### src/rtl/ysyx_2022040010_dsram_axil_pkg.sv
// Shared definitions for the data-SRAM AXI4-Lite bridge.
//   - state_e     : bridge FSM state encoding
//   - RESP_OKAY   : AXI response code for a successful beat
//   - DEF_ADDR_W / DEF_DATA_W : default core/bus widths of this stage
//   - resp_is_err : classifies a BRESP/RRESP value as an error
package ysyx_2022040010_dsram_axil_pkg;

    localparam int DEF_ADDR_W = 64;
    localparam int DEF_DATA_W = 64;

    localparam logic [1:0] RESP_OKAY = 2'b00;

    typedef enum logic [2:0] {
        ST_IDLE    = 3'd0,
        ST_RD_ADDR = 3'd1,
        ST_RD_DATA = 3'd2,
        ST_WR_REQ  = 3'd3,
        ST_WR_RESP = 3'd4,
        ST_DONE    = 3'd5
    } state_e;

    // Any response other than OKAY terminates the access with an error.
    function automatic logic resp_is_err(input logic [1:0] resp);
        return (resp != RESP_OKAY);
    endfunction

endpackage

### src/rtl/ysyx_2022040010_dsram_axil_if.sv
// AXI4-Lite bundle between the data-SRAM bridge (master) and a memory
// slave. Carries the AW, W, B, AR and R channels.
//   master : drives valids/addresses/write data and the B/R readies
//   slave  : drives the AW/W/AR readies and the B/R responses
interface ysyx_2022040010_dsram_axil_if #(
    parameter int ADDR_W = 64,
    parameter int DATA_W = 64
) ();

    logic                  awvalid;
    logic                  awready;
    logic [ADDR_W-1:0]     awaddr;
    logic                  wvalid;
    logic                  wready;
    logic [DATA_W-1:0]     wdata;
    logic [DATA_W/8-1:0]   wstrb;
    logic                  bvalid;
    logic                  bready;
    logic [1:0]            bresp;
    logic                  arvalid;
    logic                  arready;
    logic [ADDR_W-1:0]     araddr;
    logic                  rvalid;
    logic                  rready;
    logic [DATA_W-1:0]     rdata;
    logic [1:0]            rresp;

    modport master (
        output awvalid, awaddr, wvalid, wdata, wstrb, bready,
        output arvalid, araddr, rready,
        input  awready, wready, bvalid, bresp,
        input  arready, rvalid, rdata, rresp
    );

    modport slave (
        input  awvalid, awaddr, wvalid, wdata, wstrb, bready,
        input  arvalid, araddr, rready,
        output awready, wready, bvalid, bresp,
        output arready, rvalid, rdata, rresp
    );

endinterface

### src/rtl/ysyx_2022040010_dsram_axil.sv
// Data-SRAM to AXI4-Lite bridge. Turns a single-cycle core load/store
// request into one AXI4-Lite transaction, stalling the pipeline until
// the transaction finishes.
// Ports:
//   clk, rst     : clock and synchronous active-high reset
//   dsram_e/_we  : request strobe and direction (1 = write)
//   dsram_addr   : access address;  dsram_wdata : store data
//   dsram_rdata  : last load data (held until the next load completes)
//   stall_req    : holds the core while a request is pending/in flight
//   bus_err      : one-cycle pulse when the access got a non-OKAY response
//   axi          : AXI4-Lite master port
module ysyx_2022040010_dsram_axil
    import ysyx_2022040010_dsram_axil_pkg::*;
#(
    parameter int ADDR_W = DEF_ADDR_W,
    parameter int DATA_W = DEF_DATA_W
) (
    input  logic                clk,
    input  logic                rst,
    input  logic                dsram_e,
    input  logic                dsram_we,
    input  logic [ADDR_W-1:0]   dsram_addr,
    input  logic [DATA_W-1:0]   dsram_wdata,
    output logic [DATA_W-1:0]   dsram_rdata,
    output logic                stall_req,
    output logic                bus_err,
    ysyx_2022040010_dsram_axil_if.master axi
);

    state_e              state_r;
    logic [ADDR_W-1:0]   addr_r;
    logic [DATA_W-1:0]   wdata_r;
    logic [DATA_W-1:0]   rdata_r;
    logic                arvalid_r;
    logic                rready_r;
    logic                awvalid_r;
    logic                wvalid_r;
    logic                bready_r;
    logic                aw_done_r;
    logic                w_done_r;
    logic                bus_err_r;
    logic                aw_fire_s;
    logic                w_fire_s;
    logic                stall_s;

    assign aw_fire_s = awvalid_r & axi.awready;
    assign w_fire_s  = wvalid_r & axi.wready;

    // Access FSM; every AXI valid/ready output is a register set on state entry.
    always_ff @(posedge clk) begin
        if (rst) begin
            state_r   <= ST_IDLE;
            addr_r    <= '0;
            wdata_r   <= '0;
            rdata_r   <= '0;
            arvalid_r <= 1'b0;
            rready_r  <= 1'b0;
            awvalid_r <= 1'b0;
            wvalid_r  <= 1'b0;
            bready_r  <= 1'b0;
            aw_done_r <= 1'b0;
            w_done_r  <= 1'b0;
            bus_err_r <= 1'b0;
        end else begin
            case (state_r)
                ST_IDLE: begin
                    if (dsram_e) begin
                        addr_r  <= dsram_addr;
                        wdata_r <= dsram_wdata;
                        if (dsram_we) begin
                            state_r   <= ST_WR_REQ;
                            awvalid_r <= 1'b1;
                            wvalid_r  <= 1'b1;
                            aw_done_r <= 1'b0;
                            w_done_r  <= 1'b0;
                        end else begin
                            state_r   <= ST_RD_ADDR;
                            arvalid_r <= 1'b1;
                        end
                    end
                end
                ST_RD_ADDR: begin
                    if (axi.arready) begin
                        arvalid_r <= 1'b0;
                        rready_r  <= 1'b1;
                        state_r   <= ST_RD_DATA;
                    end
                end
                ST_RD_DATA: begin
                    // Data is captured even on an error response.
                    if (axi.rvalid) begin
                        rready_r  <= 1'b0;
                        rdata_r   <= axi.rdata;
                        bus_err_r <= resp_is_err(axi.rresp);
                        state_r   <= ST_DONE;
                    end
                end
                ST_WR_REQ: begin
                    // AW and W complete independently, in either order.
                    if (aw_fire_s) begin
                        awvalid_r <= 1'b0;
                        aw_done_r <= 1'b1;
                    end
                    if (w_fire_s) begin
                        wvalid_r <= 1'b0;
                        w_done_r <= 1'b1;
                    end
                    if ((aw_done_r | aw_fire_s) & (w_done_r | w_fire_s)) begin
                        bready_r <= 1'b1;
                        state_r  <= ST_WR_RESP;
                    end
                end
                ST_WR_RESP: begin
                    if (axi.bvalid) begin
                        bready_r  <= 1'b0;
                        bus_err_r <= resp_is_err(axi.bresp);
                        state_r   <= ST_DONE;
                    end
                end
                ST_DONE: begin
                    // Single turnaround cycle; a request seen here waits for IDLE.
                    bus_err_r <= 1'b0;
                    state_r   <= ST_IDLE;
                end
                default: begin
                    state_r   <= ST_IDLE;
                    arvalid_r <= 1'b0;
                    rready_r  <= 1'b0;
                    awvalid_r <= 1'b0;
                    wvalid_r  <= 1'b0;
                    bready_r  <= 1'b0;
                    bus_err_r <= 1'b0;
                end
            endcase
        end
    end

    // Stall while a request waits in IDLE or any bus phase is in flight.
    always_comb begin
        stall_s = 1'b0;
        case (state_r)
            ST_IDLE:    stall_s = dsram_e;
            ST_RD_ADDR: stall_s = 1'b1;
            ST_RD_DATA: stall_s = 1'b1;
            ST_WR_REQ:  stall_s = 1'b1;
            ST_WR_RESP: stall_s = 1'b1;
            default:    stall_s = 1'b0;
        endcase
    end

    assign stall_req   = stall_s;
    assign bus_err     = bus_err_r;
    assign dsram_rdata = rdata_r;

    assign axi.arvalid = arvalid_r;
    assign axi.araddr  = addr_r;
    assign axi.rready  = rready_r;
    assign axi.awvalid = awvalid_r;
    assign axi.awaddr  = addr_r;
    assign axi.wvalid  = wvalid_r;
    assign axi.wdata   = wdata_r;
    assign axi.wstrb   = {(DATA_W/8){1'b1}};
    assign axi.bready  = bready_r;

endmodule

### src/flat_wrapper.sv
// flat-port wrapper written by rule: the top's interface ports become plain ports
module ysyx_2022040010_dsram_axil_flat import ysyx_2022040010_dsram_axil_pkg::*;
#(
    parameter int ADDR_W = DEF_ADDR_W,
    parameter int DATA_W = DEF_DATA_W
)
  (clk, rst, dsram_e, dsram_we, dsram_addr, dsram_wdata, dsram_rdata, stall_req, bus_err, axi_awvalid, axi_awaddr, axi_wvalid, axi_wdata, axi_wstrb, axi_bready, axi_arvalid, axi_araddr, axi_rready, axi_awready, axi_wready, axi_bvalid, axi_bresp, axi_arready, axi_rvalid, axi_rdata, axi_rresp);
  ysyx_2022040010_dsram_axil_if #(.ADDR_W(ADDR_W), .DATA_W(DATA_W)) axi_i ();
  input  logic clk;
  input  logic rst;
  input  logic dsram_e;
  input  logic dsram_we;
  input  logic [ADDR_W-1:0] dsram_addr;
  input  logic [DATA_W-1:0] dsram_wdata;
  output logic [DATA_W-1:0] dsram_rdata;
  output logic stall_req;
  output logic bus_err;
  output wire logic [$bits(axi_i.awvalid)-1:0] axi_awvalid;
  output wire logic [$bits(axi_i.awaddr)-1:0] axi_awaddr;
  output wire logic [$bits(axi_i.wvalid)-1:0] axi_wvalid;
  output wire logic [$bits(axi_i.wdata)-1:0] axi_wdata;
  output wire logic [$bits(axi_i.wstrb)-1:0] axi_wstrb;
  output wire logic [$bits(axi_i.bready)-1:0] axi_bready;
  output wire logic [$bits(axi_i.arvalid)-1:0] axi_arvalid;
  output wire logic [$bits(axi_i.araddr)-1:0] axi_araddr;
  output wire logic [$bits(axi_i.rready)-1:0] axi_rready;
  input wire logic [$bits(axi_i.awready)-1:0] axi_awready;
  input wire logic [$bits(axi_i.wready)-1:0] axi_wready;
  input wire logic [$bits(axi_i.bvalid)-1:0] axi_bvalid;
  input wire logic [$bits(axi_i.bresp)-1:0] axi_bresp;
  input wire logic [$bits(axi_i.arready)-1:0] axi_arready;
  input wire logic [$bits(axi_i.rvalid)-1:0] axi_rvalid;
  input wire logic [$bits(axi_i.rdata)-1:0] axi_rdata;
  input wire logic [$bits(axi_i.rresp)-1:0] axi_rresp;
  assign axi_awvalid = axi_i.awvalid;
  assign axi_awaddr = axi_i.awaddr;
  assign axi_wvalid = axi_i.wvalid;
  assign axi_wdata = axi_i.wdata;
  assign axi_wstrb = axi_i.wstrb;
  assign axi_bready = axi_i.bready;
  assign axi_arvalid = axi_i.arvalid;
  assign axi_araddr = axi_i.araddr;
  assign axi_rready = axi_i.rready;
  assign axi_i.awready = axi_awready;
  assign axi_i.wready = axi_wready;
  assign axi_i.bvalid = axi_bvalid;
  assign axi_i.bresp = axi_bresp;
  assign axi_i.arready = axi_arready;
  assign axi_i.rvalid = axi_rvalid;
  assign axi_i.rdata = axi_rdata;
  assign axi_i.rresp = axi_rresp;
  ysyx_2022040010_dsram_axil #(.ADDR_W(ADDR_W), .DATA_W(DATA_W)) u_core (.clk(clk), .rst(rst), .dsram_e(dsram_e), .dsram_we(dsram_we), .dsram_addr(dsram_addr), .dsram_wdata(dsram_wdata), .dsram_rdata(dsram_rdata), .stall_req(stall_req), .bus_err(bus_err), .axi(axi_i));
endmodule
### config.mk
export PLATFORM = ihp-sg13g2
export DESIGN_NAME = ysyx_2022040010_dsram_axil_flat
export DESIGN_NICKNAME = d
export VERILOG_FILES = /design/src/rtl/ysyx_2022040010_dsram_axil_pkg.sv /design/src/rtl/ysyx_2022040010_dsram_axil_if.sv /design/src/rtl/ysyx_2022040010_dsram_axil.sv /design/src/flat_wrapper.sv
export SDC_FILE = /design/constraint.sdc
export NUM_CORES = 1
export LEC_CHECK = 0
export ABC_AREA = 1
export BUFFER_PORTS_ARGS = -buffer_cell sg13g2_buf_1
export CAP_MARGIN = 25
export CORE_MARGIN = 20
export CORE_UTILIZATION = 25
export CTS_BUF_LIST = sg13g2_buf_4 sg13g2_buf_8 sg13g2_buf_16
export DETAILED_ROUTE_END_ITERATION = 12
export SLEW_MARGIN = 20
export SYNTH_ARGS = -nofsm -noshare
export SYNTH_HDL_FRONTEND = slang
export SYNTH_SLANG_ARGS = --single-unit
### constraint.sdc
create_clock -name clk -period 1.3 [get_ports clk]
set_clock_uncertainty 0.1 [all_clocks]
set_input_delay 0.13 -clock clk [delete_from_list [all_inputs] [get_ports clk]]
set_output_delay 0.13 -clock clk [all_outputs]
set_load 0.01 [all_outputs]
==> key figures, run 1 <==
Clocking
  – Num CTS Buffers: 31
  – Skew-Pair Late Insertion Delay: 0.31 ns
  – Htree depth: 2
  – Reg clk slew, reported paths: approximately 0.030 ns
  – CTS tree: done
  – Root Driver: buf_8
  – CTS Buffer Depth: 3
  – Clock sinks: between 200 and 250

Min path
  – Worst Hold Class: in2reg
  – Hold path start: axi_rdata[20]
  – Worst Hold End: u_core.dsram_rdata[20]
  – Hold Crit Depth: 3

Yosys
  – Part of the Yosys area used for sequential elements: between 50 and 60%
  – Synth area leaders: dfrbpq_1 59%, a21oi_1 11%, o21ai_1 10%, inv_1 6.6%, buf_1 3.9%
  – Synth cell types: 24
  – Largest area contributor in the netlist: dfrbpq_1
  – Synthesis Warnings: 1
  – Post-Syn Area: between 15000 and 20000 um2
  – Area share of the largest cell type after synthesis: a little under 60%
  – Flops & latches, synth: between 200 and 250
  – Syn Area/Cell: 16.5 um2
  – Syn Inst Count: 1020

Detailed routing
  – WL Metal2: ~28000 um
  – Via count: between 9k and 10k
  – DR vias/cell: about 5
  – Final ANT Viol Nets: 0
  – DRT iter0 DRCs: 537
  – Residual DRC: 0
  – DR WL Metal4: between 1500 and 2000 um
  – 1st-pass router iterations: 5
  – WL/cell: about 26 um
  – Final wirelength: about 51000 um
  – Metal3 WL: 21100 um

STA
  – Min Hold Slack: ~0.037 ns
  – Max-fanout violation count: 0
  – Unrepaired setup endpoints after global routing: true
  – Final Hold Fails: 0
  – Tmin final: approximately 1.3 ns
  – Max Clk Rate: 0.797 GHz
  – Relative slew slack: about nine tenths
  – Worst-margin pin slew: roughly 0.22 ns
  – Final Cycle Share: between 90% and 100%
  – Final worst slack: about 0.045 ns
  – Slew Limit Fails: 0
  – Final setup violation count: 0

Floorplan
  – Die Height: 300 um
  – CORE AREA: ~67000 um2
  – I/O pins: ~480
  – Tap Cells: 0
  – Initial Util: about 25%
  – Number of cell rows: 68
  – Die area: 89900 um2
  – Die X: between 200 and 300 um

Critical path
  – Critical setup path kind: reg2out
  – Critical path capture point type: output pin
  – Critical path, cell by cell: buf_2 -> inv_4 -> nor3_2 -> nor2b_2 -> nand3_1 -> buf_2
  – Reg-to-reg endpoint: u_core.axi.araddr[61]
  – R2r setup slk: roughly 0.09 ns
  – Most used cell, CP: buf_2
  – Crit path DAT: 1.02 ns
  – Data required, critical path: ~1.1 ns
  – Crit-path max FO: 5
  – Reg2reg path depth: 8
  – CP Launch Point: u_core.state_r[2]
  – Max stage delay on crit path: ~0.20 ns
  – Slowest cell on crit path: dfrbpq_2
  – R2R Path Start: u_core.state_r[0]
  – Startpoint class of the critical path: register

Placement
  – Number of port buffers: between 400 and 500
  – Place WS: about 0.07 ns
  – Final HPWL DP: about 40000 um
  – Routability congestion estimate: 0.600
  – Inst Count DP: between 1.5k and 2k

Global route
  – Vias in the first global route: 9773
  – Largest net degree at the start of global routing: 9
  – Gr ovfl total: 0
  – GRT Util Overall: 7.23%
  – Global-route wire length before repair: approximately 75000 um
  – Initial antenna violation count: 0

Final layout
  – Fillers: between 4k and 5k
  – Area grow syn2layout: 55.6%
  – N_diodes: 0
  – Share of cells above drive strength 1: 5.65%
  – NumNets Final: about 2.1k
  – Non-Filler Instances: approximately 1.9k

Status
  – Status: finished clean

Power and ir drop
  – Max VDD drop: between 9000 and 10000 uV
  – Leakage: ~2.7 uW
  – Pwr Total: approximately 22000 uW
  – Pwr dens: around 850 nW/um2

Run
  – Max Cap Viol: 0
==> cell usage in the layout, fill, tap and decap left out <==
master,instances
and2_1,1
nor3_2,2
buf_2,37
inv_4,1
inv_1,203
dfrbpq_1,201
tiehi,211
buf_1,553
nand2b_1,3
nand2_1,27
dfrbpq_2,2
nand4_1,1
buf_8,15
nor2b_1,2
nor2_2,1
buf_4,13
nand2_2,5
dlygate4sd3_1,193
buf_16,30
nor2_1,12
and3_1,1
inv_2,1
nand3b_1,1
a21oi_1,202
nand3_1,10
nor2b_2,1
o21ai_1,195
nand2b_2,1
nor3_1,5
==> routing by layer <==
layer	share of wire, %	track usage (%)
Metal2	55	18.9
Metal3	42	10.7
Metal4	3.3	0.258
Metal5	0.012	0
==> critical path: cells and delay by family (launching register included) <==
kind / cells / cell delay (ns)
AND/OR/NAND/NOR: 3 / 0.26
buffers and inverters: 3 / 0.26
flip-flops: 1 / 0.20
==> report_power, final <==
| part | switching [uW] | total, uW | internal (uW) |
|---|---|---|---|
| registers | 631 | 11300 | 10600 |
| clock network | 1840 | 5350 | 3500 |
| logic | 3260 | 5620 | 2360 |
| total | 5730 | 22200 | 16500 |
==> Yosys cell counts (all sizes together) <==
master  number
tiehi        1
o21ai      195
nand3b       1
nor3         7
nor2        13
nand3       10
nand4        1
nor2b        3
and3         1
buf        141
and2         1
nand2       32
nand2b       4
dfrbpq     203
a21oi      202
inv        205
==> final cells by class <==
cell class                 count  area (um2)  share of cell area (%)
multi-input combinational    470        4240                    16.1
tie                          211        1530                    5.84
inverter                     205        1120                    4.28
timing repair buffer         807        7970                    30.4
clock buffer                  34        1430                    5.46
sequential                   203        9950                    37.9
==> cells by family after synthesis <==
| group | Yosys count | share of synthesized area [%] |
|---|---|---|
| other | 1 | 0.0430 |
| AND/OR/NAND/NOR | 73 | 3.61 |
| flip-flops | 203 | 59.0 |
| buffers and inverters | 346 | 16.0 |
| AO/OA/AOI/OAI | 397 | 21.4 |
==> sequential cells by signal (all words and copies together) (netlist names) <==
register / flops
u_core.aw_done_r: 1
u_core.axi.araddr: 64
u_core.axi.arvalid: 1
u_core.axi.awvalid: 1
u_core.axi.bready: 1
u_core.axi.rready: 1
u_core.axi.wdata: 64
u_core.axi.wvalid: 1
u_core.bus_err: 1
u_core.dsram_rdata: 64
u_core.state_r: 3
u_core.w_done_r: 1
==> per-stage QoR <==
stage / utilization, % / TNS, ns / area (um2)
floorplan: - / 0 / 18400
global placement: 32.2 / 0 / 21500
detailed placement: 32.2 / 0 / 21500
CTS: 39.2 / 0 / 26100
global route: 39.4 / -0.0539 / 26200
finish: 39.4 / 0 / 26200
==> worst max-delay path by stage <==
stage                            endpoint  slack [ns]  cells after the start
detailed placement      u_core.state_r[1]        0.07                      9
global route                    stall_req       -0.04                      6
floorplan           u_core.axi.araddr[44]        0.21                      8
finish                          stall_req        0.05                      6
global placement    u_core.axi.araddr[20]        0.10                      7
CTS                             stall_req       0.005                      6
==> repair_timing <==
item,4_1_cts,5_1_grt
endpoints found under the hold margin,196,0
setup buffers,3,5
pin swaps,1,6
gates resized for setup,13,22
gates cloned,0,0
hold buffers,193,0
endpoints found under the setup margin,1,29
Power figures use the tool's default switching activity.
==> inputs of run 2 (changes only) <==
- CORE_UTILIZATION: 25 -> 40
- PLACE_DENSITY: unset -> 0.7
==> run 2 against run 1 <==
  * Wire length up 1.7%
  * Cell count down 0.67%
  * Utilization up 24 points
  * Combinational power about the same
  * Non-clock buffer count down 13
  * Flip-flop and latch count unchanged
  * Worst hold slack worse by 0.012 ns
  * Global-route usage up 3.9 points
  * Highest routed layer unchanged
  * Total power down 0.13%
  * Die area down 33%
  * Maximum frequency up 0.90%
  * Worst setup slack better by 0.011 ns
==> key figures, run 2 (synthesis results as in run 1) <==
Status
  – Status: finished clean (unchanged)

Detailed routing
  – DR vias/cell: 5.09 (was 4.99)
  – Via count: 9766 (was 9629)
  – Final wirelength: 51500 um (was 50600 um)
  – WL Metal2: 27900 um (about the same)
  – Final ANT Viol Nets: 0 (unchanged)
  – 1st-pass router iterations: 5 (unchanged)
  – DRT iter0 DRCs: 855 (was 537)
  – Metal3 WL: 20200 um (was 21100 um)
  – WL/cell: 26.9 um (was 26.2 um)
  – Residual DRC: 0 (unchanged)
  – DR WL Metal4: 3280 um (was 1660 um)

Run
  – Max Cap Viol: 0 (unchanged)

Global route
  – Vias in the first global route: 9879 (was 9773)
  – GRT Util Overall: 11.1% (was 7.23%)
  – Gr ovfl total: 0 (unchanged)
  – Global-route wire length before repair: 76400 um (was 74800 um)
  – Initial antenna violation count: 0 (unchanged)
  – Largest net degree at the start of global routing: 9 (unchanged)

Final layout
  – Seq. cell area: 9950 um2 (about the same)
  – Share of cells above drive strength 1: 5.58% (was 5.65%)
  – Most common cell after layout, fill and taps aside: buf_1 (unchanged)
  – Area grow syn2layout: 55.0% (was 55.6%)
  – N_diodes: 0 (unchanged)
  – Core Util, Final: 63.7% (was 39.4%)
  – Fillers: 1988 (was 4045)
  – NumNets Final: 2121 (was 2134)
  – Multi-input logic area: 4230 um2 (was 4240 um2)
  – Most frequent cells in the layout: 541 x buf_1, 211 x tiehi, 203 x inv_1 (was 553 x buf_1, 211 x tiehi, 203 x inv_1)

Clocking
  – CTS Buffer Depth: 3 (unchanged)
  – Num CTS Buffers: 31 (unchanged)
  – Reg clk slew, reported paths: 0.03 ns (about the same)
  – Skew-Pair Late Insertion Delay: 0.30 ns (was 0.31 ns)
  – Clock sinks: 203 (unchanged)
  – CTS tree: done (unchanged)
  – Htree depth: 2 (unchanged)
  – Root Driver: buf_8 (unchanged)

Floorplan
  – I/O pins: 476 (unchanged)
  – Die area: 60200 um2 (was 89900 um2)
  – Tap Cells: 0 (unchanged)
  – Initial Util: 41.1% (was 25.3%)
  – Number of cell rows: 53 (was 68)
  – Die X: 245 um (was 300 um)
  – Die Height: 245 um (was 300 um)
  – CORE AREA: 41100 um2 (was 66600 um2)

STA
  – Final Cycle Share: 95.7% (was 96.5%)
  – Slew Limit Fails: 0 (unchanged)
  – Tmin final: 1.24 ns (was 1.25 ns)
  – Unrepaired setup endpoints after global routing: true (unchanged)
  – Relative slew slack: 91.4% (was 91.0%)
  – Min Hold Slack: 0.0249 ns (was 0.0367 ns)
  – Final setup violation count: 0 (unchanged)
  – Final Hold Fails: 0 (unchanged)
  – Max Clk Rate: 0.804 GHz (was 0.797 GHz)
  – Max-fanout violation count: 0 (unchanged)
  – Worst-margin pin slew: 0.216 ns (was 0.225 ns)

Placement
  – Routability congestion estimate: 0.628 (was 0.600)
  – Number of port buffers: 467 (unchanged)
  – Final HPWL DP: 37000 um (was 39000 um)

Critical path
  – Crit path DAT: 1.31 ns (was 1.02 ns)
  – Crit-path max FO: 8 (was 5)
  – R2r setup slk: 0.06 ns (was 0.09 ns)
  – Critical path capture point type: register (was output pin)
  – Data required, critical path: 1.37 ns (was 1.07 ns)
  – Critical setup path kind: in2reg (was reg2out)
  – Startpoint class of the critical path: input pin (was register)

Power and ir drop
  – Max VDD drop: 10200 uV (was 9610 uV)
  – Leakage: 1.14 uW (was 2.73 uW)
  – Pwr dens: 849 nW/um2 (was 847 nW/um2)

Min path
  – Worst Hold Class: in2reg (unchanged)
## run 2: cell types whose count changed in the layout (fill, tap and decap cells not counted)
cell	change
dfrbpq_1	-1
buf_4	-1
buf_1	-12
dfrbpq_2	+1
nand2_2	-1
nand2_1	+1
dlygate4sd3_1	+1
buf_2	-1
## run 2: path summary, 6_finish.rpt
kind	start	to	cells past startpoint
max reg2reg	u_core.state_r[0]	u_core.axi.araddr[35]	8
min	axi_wready	u_core.w_done_r	5
max	rst	u_core.axi.araddr[58]	7
min reg2reg	u_core.axi.wdata[52]	u_core.axi.wdata[52]	2
## run 2: what timing repair did
item,in CTS,in global routing
hold endpoints to repair,197,0
setup buffers,5,5
hold buffers,194,0
gates resized for setup,9,30
setup endpoints to repair,6,110
pin swaps,3,4
## run 2: through the flow
| stage | std cells | setup WS (ns) | area [um2] | setup TNS (ns) | total power (uW) |
|---|---|---|---|---|---|
| 2_1_floorplan | 1230 | 0.206 | 18400 | 0 | 14500 |
| 3_3_place_gp | 1679 | 0.0330 | 21300 | 0 | 16000 |
| 3_5_place_dp | 1679 | -0.0101 | 21300 | -0.0101 | 16100 |
| 4_1_cts | 1912 | 0.00125 | 26000 | 0 | 21900 |
| 5_1_grt | 1917 | -0.0245 | 26100 | -0.0472 | 23200 |
| 6_report | 1917 | 0.0563 | 26100 | 0 | 22200 |
## run 2: layout make-up
type,count,area share [%]
Clock buffer,34,5.48
Timing Repair Buffer,794,30.1
Inverter,205,4.30
Multi-Input combinational cell,470,16.2
Sequential cell,203,38.1
Tie cell,211,5.86
## run 2: power by group
group          internal, uW  switching, uW
Combinational          2320           3300
Sequential            10600            609
Clock                  3500           1830
## run 2: routing by layer
| layer | vias up | part of all wire (%) | track usage, % |
|---|---|---|---|
| Metal5 | - | 0.16 | 0.0512 |
| Metal1 | 4947 | - | - |
| Metal4 | 8 | 6.4 | 1.50 |
| Metal3 | 385 | 39 | 15.3 |
| Metal2 | 4426 | 54 | 29.3 |
## run 2: worst max-delay path, stage by stage
cell and delay (ns):
dlygate4sd3_1 0.38, buf_1 0.14, inv_2 0.09, buf_1 0.18, buf_1 0.21, o21ai_1 0.09, a21oi_1 0.09
